--- src/rtl/mmio_ctrl.sv ---
// mmio_ctrl: memory-mapped output registers plus a compare/match timer with interrupt.
module mmio_ctrl #(
  parameter int MMIO_ADDR_START_BIT = 12,
  parameter int NUM_OUT_REGS = 4,
  parameter int OUT_WIDTH = 16
) (
  input  logic clk,
  input  logic rst,
  input  logic clk_enable,
  input  logic we,
  input  logic [3:0] be,
  input  logic [31:0] addr,
  input  logic [31:0] data_in,
  output logic [31:0] data_out,
  output logic is_mmio,
  output logic [NUM_OUT_REGS*OUT_WIDTH-1:0] out_regs,
  output logic irq
);
  localparam int N = NUM_OUT_REGS;
  logic [NUM_OUT_REGS-1:0][OUT_WIDTH-1:0] outr;
  logic [31:0] idx, wmask, rdata, count, cmp;
  logic [2:0] ctrl;
  logic match, acc, wr, cw, set, clr, unused;
  function automatic logic [31:0] merge(input logic [31:0] old);
    return (old & ~wmask) | (data_in & wmask);
  endfunction
  assign is_mmio = addr[MMIO_ADDR_START_BIT];
  assign idx = 32'(addr[MMIO_ADDR_START_BIT-2:2]);
  assign unused = ^{addr[31:MMIO_ADDR_START_BIT+1], addr[MMIO_ADDR_START_BIT-1], addr[1:0]};
  assign wmask = {{8{be[3]}}, {8{be[2]}}, {8{be[1]}}, {8{be[0]}}};
  assign acc = clk_enable & is_mmio;
  assign wr = acc & we;
  assign cw = wr && idx == N;
  assign clr = wr && idx == N + 3 && be[0] && data_in[0];
  // a software COUNT write suppresses match evaluation on that edge
  assign set = ctrl[0] && !cw && count == cmp;
  assign out_regs = outr;
  assign irq = match & ctrl[2];
  always_comb begin
    rdata = idx == N ? count : idx == N + 1 ? cmp : idx == N + 2 ? {29'b0, ctrl} :
            idx == N + 3 ? {31'b0, match} : '0;
    for (int k = 0; k < N; k++) if (idx == k) rdata = 32'(outr[k]);
  end
  always_ff @(posedge clk or posedge rst)
    if (rst) outr <= '0;
    else if (wr)
      for (int k = 0; k < N; k++) if (idx == k) outr[k] <= OUT_WIDTH'(merge(32'(outr[k])));
  always_ff @(posedge clk or posedge rst)
    if (rst) begin
      data_out <= '0;
      count <= '0;
      cmp <= '0;
      ctrl <= '0;
      match <= 1'b0;
    end else if (clk_enable) begin
      if (acc) data_out <= rdata;
      if (wr && idx == N + 1) cmp <= merge(cmp);
      if (wr && idx == N + 2) ctrl <= 3'(merge({29'b0, ctrl}));
      count <= cw ? merge(count) : !ctrl[0] ? count : set && ctrl[1] ? '0 : count + 1;
      match <= set | (match & ~clr);
    end
endmodule

--- config.mk ---
export PLATFORM = ihp-sg13g2
export DESIGN_NAME = mmio_ctrl
export DESIGN_NICKNAME = d
export VERILOG_FILES = /design/src/rtl/mmio_ctrl.sv
export SDC_FILE = /design/constraint.sdc
export NUM_CORES = 1
export LEC_CHECK = 0
export BUFFER_PORTS_ARGS = -buffer_cell sg13g2_buf_2
export CAP_MARGIN = 20
export CELL_PAD_IN_SITES_DETAIL_PLACEMENT = 1
export CELL_PAD_IN_SITES_GLOBAL_PLACEMENT = 1
export CORE_ASPECT_RATIO = 1.4
export CORE_MARGIN = 17
export CORE_UTILIZATION = 44
export CTS_BUF_LIST = sg13g2_buf_8 sg13g2_buf_16
export CTS_CLUSTER_DIAMETER = 200
export CTS_CLUSTER_SIZE = 8
export DETAILED_ROUTE_END_ITERATION = 10
export PLACE_DENSITY_LB_ADDON = 0.3
export SYNTH_ARGS = -nofsm -noshare
export SYNTH_HDL_FRONTEND = slang
export SYNTH_SLANG_ARGS = --single-unit
--- constraint.sdc ---
create_clock -name clk -period 3.7 [get_ports clk]
set_input_delay 0 -clock clk [delete_from_list [all_inputs] [get_ports clk]]
set_output_delay 0 -clock clk [all_outputs]
set_load 0.03 [all_outputs]
==> results of run 1 <==
==> routing by layer <==
| layer | up-vias | GRT usage |
|---|---|---|
| Metal5 | - | 0 |
| Metal4 | 2 | 0.00518 |
| Metal3 | 161 | 0.156 |
| Metal2 | 3296 | 0.237 |
| Metal1 | 3526 | - |
==> through the flow <==
stage | setup WS [ns] | util | std cells | hold WS (ns)
final | 1.67 | 0.535 | 1045 | 0.0212
after global routing | 1.50 | 0.535 | 1045 | 0.0201
after global placement | 1.66 | 0.472 | 953 | 0.175
after detailed placement | 1.52 | 0.472 | 953 | 0.176
after CTS | 1.64 | 0.535 | 1045 | 0.00567
after floorplan | 0.702 | - | 850 | 0.102
==> layout by cell type (no fill, tap or decap), types with 31 or more instances in the layout <==
cell type and n:
xor2_1 31, buf_2 147, a22oi_1 62, nand2_1 62, dlygate4sd3_1 39, a21oi_1 46
o21ai_1 87, dfrbpq_1 164, buf_8 33, mux2_1 117, buf_1 68
==> registers in the layout, summed over array words and instances, names as in the netlist <==
signal and count:
cmp 32, count 32, ctrl 3, data_out 32, match 1, out_regs 64
==> Yosys cell counts <==
cell and count:
dfrbpq_1 164, mux2_1 117, o21ai_1 87, buf_1 73, a22oi_1 62, nand2_1 62
a21oi_1 46, xor2_1 31, nor3_1 27, buf_2 25, and2_1 21, nand3_1 19
nor2_1 16, nand4_1 15, inv_1 13, nor2b_1 11, nor4_1 10, buf_4 9
and4_1 8, a21o_1 6, a221oi_1 4, buf_8 4, or4_1 4, and3_1 3
nand2b_1 3, or2_1 3, nor4_2 2, buf_16 1, mux4_1 1, nor3_2 1
or3_1 1, xnor2_1 1
==> cell type report <==
class / instances / area (um2)
fillers: 2187 / 16200
flip-flops and latches: 164 / 8030
multi-input cells: 561 / 6530
repair buffers: 254 / 2460
clock buffers: 49 / 1500
inverters: 13 / 70.8
clock inverters: 4 / 21.8
==> cell families (layout without fill, tap and decap cells) <==
family,after synthesis,count (layout),synth area share
multiplexers,118,118,0.138
AND/OR/NAND/NOR,206,206,0.120
XOR/XNOR,32,32,0.0297
buffers and inverters,125,320,0.0701
flip-flops,164,164,0.513
AO/OA/AOI/OAI,205,205,0.129
==> power breakdown <==
part,internal [mW],switching [mW]
combinational,0.0563,0.0766
sequential,2.37,0.00454
clock,1.28,0.592
==> timing repair <==
action,CTS,global route
setup buffers,0,0
setup endpoints to repair,0,0
endpoints found under the hold margin,137,0
hold buffers,39,0
resized for setup,0,0
==> worst reg2reg max path: cells and delay by family, from the launching register on <==
family                    cells  stage delay [ns]
xor gates and xnor gates      1             0.14
buffers and inverters         2             0.43
AOI/OAI and AO/OA             2             0.21
and+or+nand+nor               4             0.89
DFF                           1             0.23
==> how the worst max path moves through the flow <==
stage	end	depth (start not counted)	startpoint	slack [ns]
finish	count[16]	9	count[25]	1.67
floorplan	cmp[0]	1	rst	0.70
detailed placement	out_regs[27]	7	addr[5]	1.52
CTS	count[16]	9	count[13]	1.64
global route	count[20]	9	count[11]	1.50
global placement	out_regs[29]	7	addr[5]	1.66
==> impl_metrics.toml, run 1 <==
[die]
die_w_um = 193
tap_cells = 0
fp.coreArea_um2 = 34800
num_rows = 58
dieArea_um2 = 49800
start_util = 0.450
die_height_um = 257
pin_count = 170

[route]
highest_layer = "Metal5"
num_vias = 6985
wl_metal2_mm = 18.4
route.detailed.drc = 0
metal4_length_mm = 1.47
firstDrtPassIters = 4
wl_per_cell_um = 34.6
wl_mm = 36.2
initialDrtViolationCount = 373
detail_route.vias_per_cell = 6.68
antenna_left = 0
wl_metal3_mm = 16.3

[sta]
worst_pin_slew_ns = 0.873
fin_skew_ns = 0.00479
hold_viol_final = 0
setup_viol = 0
slew_violations = 0
min_period_ns = 2.03
period_share = 0.548
rsz0062_at_grt = "no"
fmax_mhz = 493
setup_tns_ns = 0
drv_fanout = 1
slew_headroom = 0.652

[min_path]
hold_end = "match"
hold_class = "input pin to register"
holdPathStages = 5
hold_path_startpoint = "be[0]"

[flow_run]
cap_violations = 0

[layout]
area_growth_pct = 18.9
antennaDiodeCount = 0
drive_gt1_frac = 0.190
design_area_um2 = 18600
nNetsFinal = 1115

[setup_path]
critical_path_arrival_ns = 2.28
worstSetupPathType = "register to register"
reg2reg_depth = 9
crit_path_end_kind = "register"
critical_path.max_fanout = 8
crit_chain = "xor2_1 > nor4_1 > nand4_1 > nor4_1 > or2_1 > buf_1 > buf_1 > o21ai_1 > a21o_1"
cp.buffers_inverters = 2
cp-start-kind = "register"
max_stage_delay_ns = 0.25
cp_slowest_cell = "nor4_1"
r2r_setup_slack_ns = 1.67
r2r_end = "count[16]"
required_ns = 3.96
critPathTopFamily = "simple AND/OR/NAND/NOR gates"
r2r-start = "count[25]"

[yosys]
synth_nets = 922
postSynthAreaPerCell_um2 = 18.4
synth_seq_cells = 164
seq_area_frac_synth = 0.513
netlist_area_um2 = 15700
ys_warn_count = 1
yosysUniqueCellTypes = 32
yosys.area.top_type_share = 0.513
synth_area_leaders = "dfrbpq_1 51%, mux2_1 14%, o21ai_1 5.0%, a22oi_1 4.3%, buf_1 3.4%"
synth_top_area_cell = "dfrbpq_1"
netlist_instances = 850

[run_status]
violations = "fanout limit"
status = "finished with violations"

[place]
gp_congestion = 0.565
dp_hpwl_mm = 27.8
placed_cell_area_um2 = 16500
port_buffers = 147

[power]
total_power_mw = 4.38
leakagePower_nw = 1060
cellPowerDensity_nw_per_um2 = 235
ir_drop_v = 0.00697

[global_routing]
grt_pass1_wl_mm = 55.2
grt_usage = 0.0975
overflow = 0
antenna_found_initial = 0
grt_pass1_vias = 7550
grt_max_degree = 17

[cts]
clock_sinks = 164
cts-htree-levels = 5
clock_latency_ns = 0.37
numCtsBuffers = 49
clockBufferDepth = 3
cts.clk_slew.worst_paths_ns = 0.03
cts-root-buf = "buf_8"
cts_tree = "built"
Power figures use the tool's default switching activity.
==> run 2: changes to the inputs <==
==> constraint.sdc (replaced) <==
create_clock -name clk -period 2.1 [get_ports clk]
set_input_delay 0 -clock clk [delete_from_list [all_inputs] [get_ports clk]]
set_output_delay 0 -clock clk [all_outputs]
set_load 0.03 [all_outputs]
==> run 2 against run 1 <==
  * The flow still finishes with violations (fanout limit)
  * Routed wire length is 0.50% higher
  * Clock power is 77% higher
  * Non-clock buffer count is 28 higher
  * Core utilization is 0.74 points higher
  * Hold slack better by 0.0088 ns
  * Sequential power is 76% higher
  * First-iteration DRC count is 11% lower
  * Clock skew is 0.0074 ns higher
  * Worst setup slack worse by 1.5 ns
  * Clock-buffer cell count stayed put
  * Flip-flop and latch count stayed put
  * Global-route usage is 0.090 points higher
  * Critical path type unchanged
  * Largest cell class unchanged
  * Highest routed layer is now Metal4
==> impl_metrics.toml, run 2 (synthesized netlist as in run 1, its figures left out) <==
[cts]
cts-htree-levels = 5
cts.clk_slew.worst_paths_ns = 0.03
clock_latency_ns = 0.38
numCtsBuffers = 49
cts_resized = 0
clockBufferDepth = 3
clock_sinks = 164
cts_setup_buffers = 0
cts-root-buf = "buf_8"
cts_tree = "built"

[route]
detail_route.vias_per_cell = 6.56
firstDrtPassIters = 4
initialDrtViolationCount = 332
wl_mm = 36.4
wl_per_cell_um = 33.9
antenna_left = 0
route.detailed.drc = 0
num_vias = 7038

[place]
placed_cell_area_um2 = 16700
port_buffers = 147
dp_hpwl_mm = 28.0
post-place-cells = 979
gp_congestion = 0.565

[layout]
final_cell_mix = "164 x dfrbpq_1, 148 x buf_2, 117 x mux2_1"
instances_no_fill = 1073
largest_reg_flops = 64
fin_util = 0.542
final_common_cell = "dfrbpq_1"
antennaDiodeCount = 0
nNetsFinal = 1143
drive_gt1_frac = 0.189
design_area_um2 = 18900
area_growth_pct = 20.6
fillers = 2188

[setup_path]
crit_chain = "xor2_1 > nor4_1 > nand4_1 > nor4_1 > nand3_1 > nand2_1 > dlygate4sd3_1"
startpoint = "count[30]"
cp_slowest_cell = "dlygate4sd3_1"
reg2reg_depth = 7
critPathTopFamily = "simple AND/OR/NAND/NOR gates"
r2r-start = "count[30]"
r2r_end = "match"
worstSetupPathType = "register to register"
crit_path_end = "match"
r2r_setup_slack_ns = 0.19
max_stage_delay_ns = 0.37
cp.buffers_inverters = 1
critical_path_arrival_ns = 2.16
required_ns = 2.35
crit_top_cell = "nor4_1"
critical_path.max_fanout = 6
cp-start-kind = "register"
cp.depth = 7
crit_path_end_kind = "register"

[die]
num_rows = 58
dieArea_um2 = 49800
pin_count = 170
die_w_um = 193
fp.coreArea_um2 = 34800
tap_cells = 0
die_height_um = 257
start_util = 0.450

[sta]
slew_headroom = 0.807
drv_fanout = 1
rsz0062_at_grt = "no"
slew_violations = 0
hold_viol_final = 0
min_period_ns = 1.91
setup_tns_ns = 0
period_share = 0.910
setup_viol = 0
worst_pin_slew_ns = 0.484
fin_skew_ns = 0.0122
fmax_mhz = 523

[global_routing]
overflow = 0
grt_pass1_vias = 7671
antenna_found_initial = 0
grt_usage = 0.0984
grt_pass1_wl_mm = 55.6
grt_max_degree = 17

[power]
cellPowerDensity_nw_per_um2 = 410
leakagePower_nw = 1040
ir_drop_v = 0.00621
total_power_mw = 7.74

[run_status]
violations = "fanout limit"
status = "finished with violations"

[min_path]
hold_class = "input pin to register"

[flow_run]
cap_violations = 0
-- run 2: layer usage --
layer	GRT usage	up-vias	routed length [um]
Metal4	0.00272	0	1590
Metal3	0.158	136	16400
Metal1	-	3598	-
Metal5	0	-	0
Metal2	0.241	3304	18400
-- run 2: power breakdown --
group | switching, mW | total (mW) | internal (mW)
Sequential | 0.00807 | 4.18 | 4.17
Clock | 1.05 | 3.32 | 2.26
Combinational | 0.136 | 0.239 | 0.102
-- run 2: how the worst min path moves through the flow --
stage / depth (start not counted) / startpoint / endpoint / slack (ns)
after global placement: 2 / addr[12] / is_mmio / 0.18
after detailed placement: 2 / addr[12] / is_mmio / 0.18
after CTS: 4 / be[3] / count[29] / 0.01
final: 4 / be[3] / count[30] / 0.03
after floorplan: 2 / clk_enable / match / 0.10
after global routing: 4 / be[3] / count[30] / 0.03
-- run 2: worst register-to-register path: stages, from the launching register on --
cell	delay, ns
dfrbpq_1	0.24
xor2_1	0.15
nor4_1	0.28
nand4_1	0.23
nor4_1	0.25
nand3_1	0.19
nand2_1	0.07
dlygate4sd3_1	0.37
-- run 2: cell type report --
type	instances	area (um2)	area share
Clock buffer	49	1500	0.0797
Clock inverter	4	21.8	0.00115
Inverter	13	72.6	0.00384
Multi-Input combinational cell	561	6530	0.346
Sequential cell	164	8030	0.426
Timing Repair Buffer	282	2720	0.144
-- run 2: metrics by stage --
stage | setup WS, ns | hold slack (ns)
6_report | 0.188 | 0.0300
5_1_grt | 0.0792 | 0.0296
4_1_cts | 0.251 | 0.0109
3_5_place_dp | 0.317 | 0.176
3_3_place_gp | 0.330 | 0.175
2_1_floorplan | 0.471 | 0.102
-- run 2: timing repair --
action                     in CTS  in global routing
hold buffers                   41                  0
hold endpoints to repair      137                  0
setup endpoints to repair       0                  0
